**config.mk**
```make
export PLATFORM = ihp-sg13g2
export DESIGN_NAME = alu_ctrl_muldiv
export DESIGN_NICKNAME = d
export VERILOG_FILES = /design/src/rtl/alu_ctrl_muldiv_pkg.sv /design/src/rtl/alu_ctrl_muldiv_iter.sv /design/src/rtl/alu_ctrl_muldiv.sv
export SDC_FILE = /design/constraint.sdc
export NUM_CORES = 1
export LEC_CHECK = 0
export CAP_MARGIN = 20
export CORE_ASPECT_RATIO = 0.75
export CORE_UTILIZATION = 55
export CTS_BUF_LIST = sg13g2_buf_8 sg13g2_buf_16
export CTS_CLUSTER_SIZE = 4
export DETAILED_ROUTE_END_ITERATION = 8
export DONT_BUFFER_PORTS = 1
export GPL_ROUTABILITY_DRIVEN = 0
export PLACE_DENSITY = 0.78
export SYNTH_ARGS = -nofsm -noshare
export SYNTH_HDL_FRONTEND = slang
export SYNTH_SLANG_ARGS = --single-unit
```
**constraint.sdc**
```tcl
create_clock -name clk -period 2.4 [get_ports clk]
set_clock_uncertainty 0.2 [all_clocks]
set_input_delay 0.24 -clock clk [delete_from_list [all_inputs] [get_ports clk]]
set_output_delay 0.24 -clock clk [all_outputs]
set_load 0.005 [all_outputs]
```
**src/rtl/alu_ctrl_muldiv_pkg.sv**
```systemverilog
// Shared definitions for the ALU controller with iterative M-extension engine:
// main-controller ALUOp classes, 4-bit ALU control codes, M-extension func3
// selectors and the handshake FSM state encoding.
package alu_ctrl_muldiv_pkg;

   // ALUOp classes from the main controller
   localparam logic [1:0] ALUOP_ST = 2'b00;
   localparam logic [1:0] ALUOP_BT = 2'b01;
   localparam logic [1:0] ALUOP_RT = 2'b10;
   localparam logic [1:0] ALUOP_IT = 2'b11;

   // ALU control codes driven to the datapath
   localparam logic [3:0] CTRL_ADD  = 4'b0000;
   localparam logic [3:0] CTRL_SUB  = 4'b0001;
   localparam logic [3:0] CTRL_AND  = 4'b0010;
   localparam logic [3:0] CTRL_OR   = 4'b0011;
   localparam logic [3:0] CTRL_XOR  = 4'b0100;
   localparam logic [3:0] CTRL_SLT  = 4'b0101;
   localparam logic [3:0] CTRL_SLTU = 4'b0110;
   localparam logic [3:0] CTRL_SLL  = 4'b0111;
   localparam logic [3:0] CTRL_SRL  = 4'b1000;
   localparam logic [3:0] CTRL_SRA  = 4'b1001;

   // func7 patterns that select an R-type sub-family
   localparam logic [6:0] F7_BASE   = 7'b0000000;
   localparam logic [6:0] F7_ALT    = 7'b0100000;
   localparam logic [6:0] F7_MULDIV = 7'b0000001;

   // M-extension func3 selectors
   localparam logic [2:0] F3_MUL    = 3'b000;
   localparam logic [2:0] F3_MULH   = 3'b001;
   localparam logic [2:0] F3_MULHSU = 3'b010;
   localparam logic [2:0] F3_MULHU  = 3'b011;
   localparam logic [2:0] F3_DIV    = 3'b100;
   localparam logic [2:0] F3_DIVU   = 3'b101;
   localparam logic [2:0] F3_REM    = 3'b110;
   localparam logic [2:0] F3_REMU   = 3'b111;

   typedef enum logic [1:0] {
      ST_IDLE = 2'b00,
      ST_CALC = 2'b01,
      ST_FIX  = 2'b10,
      ST_DONE = 2'b11
   } md_state_t;

   // ALU code for the base (func7 = 0) R/I-type func3 set
   function automatic logic [3:0] f3_base_code(input logic [2:0] f3);
      logic [3:0] code;
      case (f3)
         3'b000:  code = CTRL_ADD;
         3'b001:  code = CTRL_SLL;
         3'b010:  code = CTRL_SLT;
         3'b011:  code = CTRL_SLTU;
         3'b100:  code = CTRL_XOR;
         3'b101:  code = CTRL_SRL;
         3'b110:  code = CTRL_OR;
         default: code = CTRL_AND;
      endcase
      return code;
   endfunction

   // Multiply ops have func3[2] clear, divide/remainder ops have it set
   function automatic logic f3_is_mul(input logic [2:0] f3);
      return ~f3[2];
   endfunction

endpackage

```
**src/rtl/alu_ctrl_muldiv_iter.sv**
```systemverilog
// Iterative multiply/divide engine. Operates on operand magnitudes: XLEN
// shift-add steps for multiply or XLEN restoring-subtract steps for divide,
// then a two-cycle fix-up (sign application, then stable result select).
module muldiv_iter
   import alu_ctrl_muldiv_pkg::*;
#(
   parameter int XLEN = 32
) (
   input  logic            clk,
   input  logic            rst_n,
   input  logic            i_load,
   input  logic            i_calc,
   input  logic            i_fix,
   input  logic [2:0]      i_func3,
   input  logic [XLEN-1:0] i_op_a,
   input  logic [XLEN-1:0] i_op_b,
   output logic            o_calc_last,
   output logic            o_fix_done,
   output logic [XLEN-1:0] o_result
);

   localparam int CNT_W = $clog2(XLEN) + 1;

   logic [2:0]        r_func3;
   logic              r_mul;
   logic [XLEN-1:0]   r_hi;
   logic [XLEN-1:0]   r_lo;
   logic [XLEN-1:0]   r_opnd;
   logic              r_neg_p;
   logic              r_neg_r;
   logic              r_dz;
   logic [XLEN-1:0]   r_dividend;
   logic [CNT_W-1:0]  r_cnt;
   logic              r_fix_ph;

   logic              w_a_sgn;
   logic              w_b_sgn;
   logic [XLEN-1:0]   w_mag_a;
   logic [XLEN-1:0]   w_mag_b;
   logic [XLEN:0]     w_sum;
   logic [XLEN:0]     w_rem_sh;
   logic [XLEN:0]     w_diff;
   logic [2*XLEN-1:0] w_prod_neg;

   // Operand signedness per op and magnitudes taken at load time
   always_comb begin
      w_a_sgn = 1'b0;
      w_b_sgn = 1'b0;
      case (i_func3)
         F3_MUL, F3_MULH, F3_DIV, F3_REM: begin
            w_a_sgn = i_op_a[XLEN-1];
            w_b_sgn = i_op_b[XLEN-1];
         end
         F3_MULHSU: w_a_sgn = i_op_a[XLEN-1];
         default: ;
      endcase
      w_mag_a = w_a_sgn ? -i_op_a : i_op_a;
      w_mag_b = w_b_sgn ? -i_op_b : i_op_b;
   end

   // One iteration step: partial-product add and trial subtraction
   always_comb begin
      w_sum      = {1'b0, r_hi} + {1'b0, r_opnd};
      w_rem_sh   = {r_hi, r_lo[XLEN-1]};
      w_diff     = w_rem_sh - {1'b0, r_opnd};
      w_prod_neg = -{r_hi, r_lo};
   end

   // Load, iterate XLEN times, then apply signs / divide-by-zero override
   always_ff @(posedge clk or negedge rst_n) begin
      if (!rst_n) begin
         r_func3    <= '0;
         r_mul      <= 1'b0;
         r_hi       <= '0;
         r_lo       <= '0;
         r_opnd     <= '0;
         r_neg_p    <= 1'b0;
         r_neg_r    <= 1'b0;
         r_dz       <= 1'b0;
         r_dividend <= '0;
         r_cnt      <= '0;
         r_fix_ph   <= 1'b0;
      end else if (i_load) begin
         r_func3    <= i_func3;
         r_mul      <= f3_is_mul(i_func3);
         // multiply: multiplicand in r_opnd, multiplier shifts out of r_lo
         // divide: divisor in r_opnd, dividend shifts out of r_lo
         r_opnd     <= f3_is_mul(i_func3) ? w_mag_a : w_mag_b;
         r_lo       <= f3_is_mul(i_func3) ? w_mag_b : w_mag_a;
         r_hi       <= '0;
         r_neg_p    <= w_a_sgn ^ w_b_sgn;
         r_neg_r    <= w_a_sgn;
         r_dz       <= ~f3_is_mul(i_func3) & (i_op_b == '0);
         r_dividend <= i_op_a;
         r_cnt      <= '0;
         r_fix_ph   <= 1'b0;
      end else if (i_calc) begin
         r_cnt <= r_cnt + CNT_W'(1);
         if (r_mul) begin
            if (r_lo[0]) begin
               r_hi <= w_sum[XLEN:1];
               r_lo <= {w_sum[0], r_lo[XLEN-1:1]};
            end else begin
               r_hi <= {1'b0, r_hi[XLEN-1:1]};
               r_lo <= {r_hi[0], r_lo[XLEN-1:1]};
            end
         end else begin
            // remainder stays below the divisor, so XLEN bits always suffice
            if (!w_diff[XLEN]) begin
               r_hi <= w_diff[XLEN-1:0];
               r_lo <= {r_lo[XLEN-2:0], 1'b1};
            end else begin
               r_hi <= w_rem_sh[XLEN-1:0];
               r_lo <= {r_lo[XLEN-2:0], 1'b0};
            end
         end
      end else if (i_fix && !r_fix_ph) begin
         r_fix_ph <= 1'b1;
         if (r_mul) begin
            if (r_neg_p) begin
               {r_hi, r_lo} <= w_prod_neg;
            end
         end else if (r_dz) begin
            // divide by zero: quotient all ones, remainder is the raw dividend
            r_lo <= '1;
            r_hi <= r_dividend;
         end else begin
            if (r_neg_p) begin
               r_lo <= -r_lo;
            end
            if (r_neg_r) begin
               r_hi <= -r_hi;
            end
         end
      end
   end

   // Low half carries product-low / quotient, high half product-high / remainder
   always_comb begin
      case (r_func3)
         F3_MUL, F3_DIV, F3_DIVU:                    o_result = r_lo;
         F3_MULH, F3_MULHSU, F3_MULHU, F3_REM, F3_REMU: o_result = r_hi;
         default:                                    o_result = r_lo;
      endcase
   end

   assign o_calc_last = (r_cnt == CNT_W'(XLEN - 1));
   assign o_fix_done  = r_fix_ph;

endmodule

```
**src/rtl/alu_ctrl_muldiv.sv**
```systemverilog
// ALU controller: combinational ALUOp/func3/func7 decode with illegal-encoding
// flag, plus the valid/ready handshake FSM that sequences M-extension ops
// through the iterative engine and stalls the pipeline while busy.
module alu_ctrl_muldiv
   import alu_ctrl_muldiv_pkg::*;
#(
   parameter int XLEN   = 32,
   parameter int CTRL_W = 4
) (
   input  logic              clk,
   input  logic              rst_n,
   input  logic [1:0]        alu_op,
   input  logic [2:0]        func3,
   input  logic [6:0]        func7,
   output logic [CTRL_W-1:0] alu_control,
   output logic              illegal,
   input  logic              in_valid,
   output logic              in_ready,
   input  logic [XLEN-1:0]   op_a,
   input  logic [XLEN-1:0]   op_b,
   output logic              md_op,
   output logic              busy,
   output logic              out_valid,
   input  logic              out_ready,
   output logic [XLEN-1:0]   md_result
);

   md_state_t         r_state;
   logic              r_busy;
   logic              r_in_ready;
   logic              r_out_valid;
   logic [XLEN-1:0]   r_md_result;

   logic [CTRL_W-1:0] w_ctrl;
   logic              w_illegal;
   logic              w_md_op;
   logic              w_accept;
   logic              w_calc_last;
   logic              w_fix_done;
   logic [XLEN-1:0]   w_result;

   // Decode ALUOp/func3/func7; unknown RT/IT encodings fall back to ADD
   always_comb begin
      w_ctrl    = CTRL_ADD;
      w_illegal = 1'b0;
      w_md_op   = 1'b0;
      case (alu_op)
         ALUOP_ST: w_ctrl = CTRL_ADD;
         ALUOP_BT: w_ctrl = CTRL_SUB;
         ALUOP_RT: begin
            if (func7 == F7_BASE) begin
               w_ctrl = f3_base_code(func3);
            end else if (func7 == F7_ALT && func3 == 3'b000) begin
               w_ctrl = CTRL_SUB;
            end else if (func7 == F7_ALT && func3 == 3'b101) begin
               w_ctrl = CTRL_SRA;
            end else if (func7 == F7_MULDIV) begin
               w_md_op = 1'b1;
            end else begin
               w_illegal = 1'b1;
            end
         end
         default: begin
            // immediate forms: func7 only qualifies the shift encodings
            case (func3)
               3'b001: begin
                  if (func7 == F7_BASE) w_ctrl = CTRL_SLL;
                  else                  w_illegal = 1'b1;
               end
               3'b101: begin
                  if (func7 == F7_BASE)     w_ctrl = CTRL_SRL;
                  else if (func7 == F7_ALT) w_ctrl = CTRL_SRA;
                  else                      w_illegal = 1'b1;
               end
               default: w_ctrl = f3_base_code(func3);
            endcase
         end
      endcase
   end

   assign w_accept = in_valid & r_in_ready & w_md_op & ~w_illegal;

   muldiv_iter #(
      .XLEN (XLEN)
   ) u_iter (
      .clk         (clk),
      .rst_n       (rst_n),
      .i_load      (w_accept),
      .i_calc      (r_state == ST_CALC),
      .i_fix       (r_state == ST_FIX),
      .i_func3     (func3),
      .i_op_a      (op_a),
      .i_op_b      (op_b),
      .o_calc_last (w_calc_last),
      .o_fix_done  (w_fix_done),
      .o_result    (w_result)
   );

   // Handshake FSM with registered busy/ready/valid/result outputs
   always_ff @(posedge clk or negedge rst_n) begin
      if (!rst_n) begin
         r_state     <= ST_IDLE;
         r_busy      <= 1'b0;
         r_in_ready  <= 1'b1;
         r_out_valid <= 1'b0;
         r_md_result <= '0;
      end else begin
         case (r_state)
            ST_IDLE: begin
               if (w_accept) begin
                  r_state    <= ST_CALC;
                  r_busy     <= 1'b1;
                  r_in_ready <= 1'b0;
               end
            end
            ST_CALC: begin
               if (w_calc_last) begin
                  r_state <= ST_FIX;
               end
            end
            ST_FIX: begin
               if (w_fix_done) begin
                  r_state     <= ST_DONE;
                  r_out_valid <= 1'b1;
                  r_md_result <= w_result;
               end
            end
            default: begin
               // result stays put until the consumer takes it
               if (out_ready) begin
                  r_state     <= ST_IDLE;
                  r_out_valid <= 1'b0;
                  r_busy      <= 1'b0;
                  r_in_ready  <= 1'b1;
               end
            end
         endcase
      end
   end

   assign alu_control = w_ctrl;
   assign illegal     = w_illegal;
   assign md_op       = w_md_op;
   assign in_ready    = r_in_ready;
   assign busy        = r_busy;
   assign out_valid   = r_out_valid;
   assign md_result   = r_md_result;

endmodule

```
==> impl_metrics.tcl, run 1 <==
set metrics [dict create \
    drv_fanout 3 \
    drt.antenna.violating_nets 0 \
    synth_comb_area_leader "simple AND/OR/NAND/NOR gates" \
    cp_common_cell "nor4_2" \
    pwr_density_cell_nw_per_um2 472 \
    syn_inst 2373 \
    worst_slew_pin_slew_ns 0.772 \
    antenna_found_initial 2 \
    die_w_um 305 \
    rsz0062_at_grt "yes" \
    dr.first_iter.drc_count 2206 \
    hpwl_um 65100 \
    clock_sinks 179 \
    wl_per_cell_um 32.4 \
    max_freq_mhz 354 \
    power.share.switching_pct 37.8 \
    ir_drop_mv 13.2 \
    syn_area_per_cell_sq_um 12.7 \
    p_leak_nw 1420 \
    cp.arrival_ns 2.79 \
    num_vias 19700 \
    die_h_um 238 \
    cp.depth 15 \
    syn_area_sq_um 30100 \
    timing.final.ws_setup_ns -0.423 \
    worstSetupEndpoint "u_iter.r_lo[31]" \
    setup_tns_ns -9.35 \
    coreArea_sq_um 54000 \
    synth_xor_area_share_pct 9.11 \
    area_delta_synth_final_pct 16.4 \
    synthTopCellsByCount "o21ai_1, nand2_1, buf_1, nor2_1, a21oi_1" \
    hp-class "input pin to async pin" \
    cts-root-buf "buf_8" \
    violations "negative hold slack, max-fanout violations, negative setup slack" \
    period_share_pct 118 \
    p_clk_share_pct 18.5 \
    die_area_sq_um 72500 \
    crit_type "input pin to flip-flop" \
    clock_latency_ns 0.38 \
    start_util_pct 55.7 \
    worstPathRequired_ns 2.37 \
    multi_input_area_sq_um 18500 \
    io-pin-count 121 \
    grt_start_max_net_pins 180 \
    drv_slew 0 \
    hold_slack_ns -0.179 \
    path_delay_family "simple AND/OR/NAND/NOR gates" \
    rows 53 \
    cts_tree "built" \
    totalWireLength_um 89700 \
    power_w 0.0165 \
    pwr-share-comb_pct 46.2 \
    synth_area_leaders "dfrbpq_1, o21ai_1, xnor2_1" \
    max_stage_delay_ns 0.30 \
    grt_use_total_pct 15.5 \
    n_tap_cell 0 \
    synth_ff_type "dfrbpq_1" \
    timing.rr.start "u_iter.r_opnd[0]" \
    crit_fanout 4 \
    ys_warn_count 1 \
    worst_r2r_endpoint "u_iter.r_hi[9]" \
    synth.most_common_cell "o21ai_1" \
    period_needed_ns 2.82 \
    setup_viol 41 \
    drc 0 \
    synth_top_area_share_pct 29.1 \
    p_seq_share_pct 35.3 \
    synth_cell_type_count 37 \
    yosysSeqAreaShare_pct 29.1 \
    grt_pass1_vias 18300 \
    drtPass1Iterations 5 \
    seq_area_sq_um 8780 \
    synth_nets 2453 \
    slew_headroom_pct 69.2 \
    hold_viol 130 \
    drive_above_1_share_pct 8.30 \
    synth-simple-area-share_pct 24.2 \
    cap_viol_max_count 0 \
    status "finished, violations left" \
    rr_worst_depth 17 \
    overflow 0 \
    worstSetupStartpoint "op_b[1]" \
    cts_buffer_depth 3 \
    ys_ff_latch 179 \
    port_buffers 0 \
    path_clk_slew_ns 0.03 \
    synthMuxAreaShare_pct 4.22 \
    synth_compound_area_share_pct 22.7 \
    r2r_slack_ns -0.31 \
    numCtsBuffers 49 \
    slowest_stage "a221oi_1" \
    fillers 2651 \
    fin_nets 2829 \
    internal_power_w 0.0103 \
    viasPerCell 7.12 \
    crit_path_end_kind "flip-flop" \
    p_sw_w 0.00625 \
    critPathBufInv 2 \
    cts_max_level 5 \
    grt_pass1_wl_um 133000 \
    yosys.area.top_type "dfrbpq_1" \
    worstPathCellList "or4_1 > nor4_2 > nand4_1 > buf_1 > nor4_2 > buf_2 > and2_1 > nand3_1 > nor4_2 > nand3_1 > nor3_2 > nor2b_2 > o21ai_1 > mux2_1 > a221oi_1" \
    crit_path_start_kind "input pin" \
]
registers in the layout, summed over array words and instances (netlist names):
signal             flops
u_iter.r_neg_p         1
u_iter.r_func3         3
u_iter.r_neg_r         1
r_state                2
u_iter.r_hi           32
md_result             32
u_iter.r_opnd         32
u_iter.r_mul           1
out_valid              1
u_iter.r_lo           32
busy                   1
in_ready               1
u_iter.r_dz            1
u_iter.r_dividend     32
u_iter.o_fix_done      1
u_iter.r_cnt           6
metal layers:
layer	global-route usage [%]	wire length, um	vias to the layer above
Metal5	0.302	1120	-
Metal1	-	-	8984
Metal4	1.90	10500	105
Metal2	35.4	37500	9024
Metal3	25.6	40600	1584
per-stage QoR:
step	util, %	cells	worst slack (ns)	instance area (sq um)
final	64.9	2767	-0.423	35100
after global routing	64.8	2764	-0.414	35000
after CTS	63.9	2727	-0.234	34500
after detailed placement	58.2	2566	-0.560	31500
after global placement	58.2	2566	-0.438	31500
after floorplan	-	2373	-0.191	30400
cells by family after synthesis:
kind of cell              Yosys count
buffers and inverters             398
AOI/OAI and AO/OA                 686
DFF                               179
and+or+nand+nor                   851
xor gates and xnor gates          189
muxes                              70
power groups by stage:
stage          clock network [W]  logic [W]  registers (W)
2_1_floorplan                  0    0.00517        0.00553
3_3_place_gp                   0    0.00662        0.00582
3_5_place_dp                   0    0.00684        0.00585
4_1_cts                  0.00303    0.00716        0.00582
5_1_grt                  0.00318    0.00820        0.00591
6_report                 0.00306    0.00764        0.00584
repair_timing:
action | 4_1_cts | 5_1_grt
gates resized for setup | 27 | 50
setup buffers | 30 | 26
hold buffers | 70 | 2
endpoints found under the setup margin | 34 | 49
endpoints found under the hold margin | 185 | 24
pin swaps | 38 | 59
final cells by class:
| cell class | count | share of cell area, % |
|---|---|---|
| repair buffers | 629 | 16.1 |
| diodes | 7 | 0.109 |
| multi-input cells | 1796 | 52.8 |
| clock buffers | 49 | 4.29 |
| flip-flops and latches | 179 | 25.0 |
| inverters | 94 | 1.46 |
| clock inverters | 13 | 0.202 |
cells in the final DEF (no fill, tap or decap), types with 70 or more instances in the layout:
master | Yosys | layout
mux2_1 | 70 | 70
a221oi_1 | 72 | 72
o21ai_1 | 311 | 311
dlygate4sd3_1 | 0 | 72
buf_1 | 218 | 470
a21oi_1 | 212 | 201
dfrbpq_1 | 179 | 175
nand2_1 | 258 | 254
xnor2_1 | 142 | 142
inv_1 | 94 | 106
nor2_1 | 216 | 203
worst min path at each step:
stage	start	end	slack [ns]
6_report	rst_n	u_iter.r_dividend[4]	-0.18
5_1_grt	func3[2]	u_iter.r_lo[12]	0.01
4_1_cts	rst_n	u_iter.r_cnt[2]	-0.22
3_5_place_dp	u_iter.r_func3[1]	u_iter.r_func3[1]	0.08
3_3_place_gp	u_iter.r_func3[1]	u_iter.r_func3[1]	0.07
2_1_floorplan	u_iter.r_dividend[8]	u_iter.r_dividend[8]	0.06
No activity file was read; power rests on OpenSTA's default activity.
==> run 2: changes to the inputs <==
CORE_ASPECT_RATIO = unset   (was 0.75)
SYNTH_HIERARCHICAL = 1   (was unset)
==> run 2 against run 1 <==
The flow still finishes with violations (negative hold slack, max-fanout violations, negative setup slack). Power increased by 10%. Synthesized cell count decreased by 0.34%. Utilization decreased by 0.86 points. Final cell count decreased by 2.3%. Non-clock buffer count decreased by 54. Via count increased by 1.6%. Maximum frequency increased by 3.2%. Largest cell class unchanged. Largest power group unchanged.
==> impl_metrics.tcl, run 2 <==
set metrics [dict create \
    status "finished, violations left" \
    violations "negative hold slack, max-fanout violations, negative setup slack" \
    grt_use_total_pct 15.3 \
    synth_xor_area_share_pct 8.16 \
    synthTopCellsByCount "o21ai_1, nand2_1, buf_1, nor2_1, dfrbpq_1" \
    drv_fanout 2 \
    power_w 0.0182 \
    fin_nets 2772 \
    period_share_pct 114 \
    viasPerCell 7.40 \
    hpwl_um 65600 \
    synth.most_common_cell "o21ai_1" \
    port_buffers 0 \
    worstPathRequired_ns 2.42 \
    hp-class "input pin to async pin" \
    syn_inst 2365 \
    numCtsBuffers 49 \
    totalWireLength_um 88800 \
    start_util_pct 55.5 \
    clock_sinks 179 \
    io-pin-count 121 \
    ir_drop_mv 26.7 \
    area_delta_synth_final_pct 15.4 \
    syn_area_sq_um 30600 \
    multi_input_area_sq_um 19000 \
    n_tap_cell 0 \
    synth_compound_area_share_pct 20.5 \
    hold_viol 111 \
    timing.final.ws_setup_ns -0.335 \
    mostFrequentLayoutCell "buf_1" \
    syn_area_per_cell_sq_um 12.9 \
    period_needed_ns 2.74 \
    path_clk_slew_ns 0.03 \
    synth_comb_area_leader "simple AND/OR/NAND/NOR gates" \
    synth_top_area_share_pct 28.7 \
    overflow 0 \
    worstPathCellList "nand2b_1 > nand4_1 > nor4_2 > buf_2 > nand4_1 > buf_2 > nand4_1 > nand4_1 > buf_4 > a21o_1 > a22oi_1 > or3_1 > buf_2 > buf_8 > nand3_1 > and3_1 > a221oi_1" \
    drt.antenna.violating_nets 0 \
    slew_headroom_pct 83.6 \
    rr_worst_depth 17 \
    max_freq_mhz 366 \
    synth_cell_type_count 41 \
    crit_path_end_kind "flip-flop" \
    yosysSeqAreaShare_pct 28.7 \
    worst_slew_pin_slew_ns 0.412 \
    grt_start_max_net_pins 180 \
    final_cell_mix "buf_1, o21ai_1, nand2_1, nor2_1, dfrbpq_1" \
    die_area_sq_um 73300 \
    cts_tree "built" \
    grt_pass1_wl_um 131000 \
    synth-simple-area-share_pct 25.7 \
    yosys.area.top_type "dfrbpq_1" \
    synth_area_leaders "dfrbpq_1, o21ai_1, mux2_1" \
    die_w_um 271 \
    slowest_stage "dfrbpq_2" \
    clock_latency_ns 0.39 \
    coreArea_sq_um 55100 \
    synth_nets 2445 \
    cts_buffer_depth 3 \
    cp_common_cell "nand4_1" \
    synthMuxAreaShare_pct 6.47 \
    pwr_density_cell_nw_per_um2 517 \
    cts-root-buf "buf_8" \
    drive_above_1_share_pct 8.21 \
    rows 62 \
    cts_max_level 5 \
    p_leak_nw 1490 \
    crit_type "flip-flop to flip-flop" \
    cp.arrival_ns 2.76 \
    rsz0062_at_grt "yes" \
    crit_path_start_kind "flip-flop" \
    diodes 0 \
    max_stage_delay_ns 0.20 \
    wl_per_cell_um 32.9 \
    synth_ff_type "dfrbpq_1" \
    grt_pass1_vias 18000 \
    ys_ff_latch 179 \
    cap_viol_max_count 0 \
    die_h_um 271 \
    seq_area_sq_um 8780 \
    setup_viol 37 \
    crit_fanout 5 \
    dr.first_iter.drc_count 2288 \
    num_vias 20000 \
    drv_slew 0 \
    drc 0 \
    antenna_found_initial 1 \
    hold_slack_ns -0.182 \
    fin_util_pct 64.0 \
    fillers 2696 \
    ys_warn_count 4 \
    drtPass1Iterations 5 \
]
==> run 2: cell count changes after synthesis, moves of 22 or more <==
| cell | change |
|---|---|
| a21oi_1 | -60 |
| a221oi_1 | +22 |
| inv_1 | +24 |
| mux2_1 | +39 |
| nor3_1 | -24 |
| nor4_1 | +32 |
| o21ai_1 | -50 |
==> run 2: power breakdown <==
group          switching, W  internal, W  total [W]
sequential         0.000640      0.00535    0.00599
clock               0.00104      0.00200    0.00304
combinational       0.00543      0.00377    0.00921
==> run 2: cells by family after synthesis <==
kind of cell           after synthesis
multiplexers                       109
flip-flops                         179
AND/OR/NAND/NOR                    879
buffers and inverters              420
AO/OA/AOI/OAI                      606
XOR/XNOR                           172
==> run 2: area by class of cell <==
type / instances / share of cell area (%)
timing repair buffer: 575 / 15.0
clock inverter: 13 / 0.201
inverter: 121 / 1.90
multi-input combinational: 1766 / 53.7
clock buffer: 49 / 4.26
sequential: 179 / 24.9
==> run 2: timing repair <==
action	4_1_cts	5_1_grt
hold buffers	72	3
pin swaps	61	41
endpoints found under the setup margin	40	42
resized for setup	57	37
setup buffers	25	15
endpoints found under the hold margin	191	61
==> run 2: critical path, delay by kind of cell (launching register included) <==
family,cells,cell delay (ns)
flops,1,0.20
compound gates,3,0.44
buf+inv,5,0.58
simple gates,9,1.14
==> run 2: path summary, 6_finish.rpt <==
kind                                    from                 to  slack (ns)
max                          u_iter/r_hi[13]     u_iter/r_hi[0]       -0.34
min                                    rst_n    u_iter/r_lo[18]       -0.18
max reg2reg                  u_iter/r_hi[13]     u_iter/r_hi[0]       -0.34
min reg2reg                u_iter/o_fix_done  u_iter/o_fix_done        0.12
max in group asynchronous              rst_n    u_iter/r_hi[12]        1.35
min in group clk                    func7[0]               busy        0.01
==> run 2: routing by layer <==
| layer | wire, um | part of all wire (%) | GRT usage (%) |
|---|---|---|---|
| Metal5 | 484 | 0.54 | 0.0567 |
| Metal3 | 37700 | 42 | 23.2 |
| Metal4 | 12200 | 14 | 2.37 |
| Metal2 | 38500 | 43 | 37.4 |
==> run 2: through the flow <==
| stage | worst slack [ns] | hold WS [ns] | area [sq um] | instances | TNS [ns] |
|---|---|---|---|---|---|
| after floorplan | 0.0000591 | 0.0724 | 30600 | 2365 | 0 |
| after global placement | -0.234 | 0.0849 | 31600 | 2524 | -3.93 |
| after detailed placement | -0.276 | 0.104 | 31600 | 2524 | -6.70 |
| after CTS | -0.161 | -0.167 | 34900 | 2680 | -3.47 |
| after global routing | -0.502 | 0.0131 | 35300 | 2703 | -15.12 |
| final | -0.335 | -0.182 | 35300 | 2703 | -8.87 |
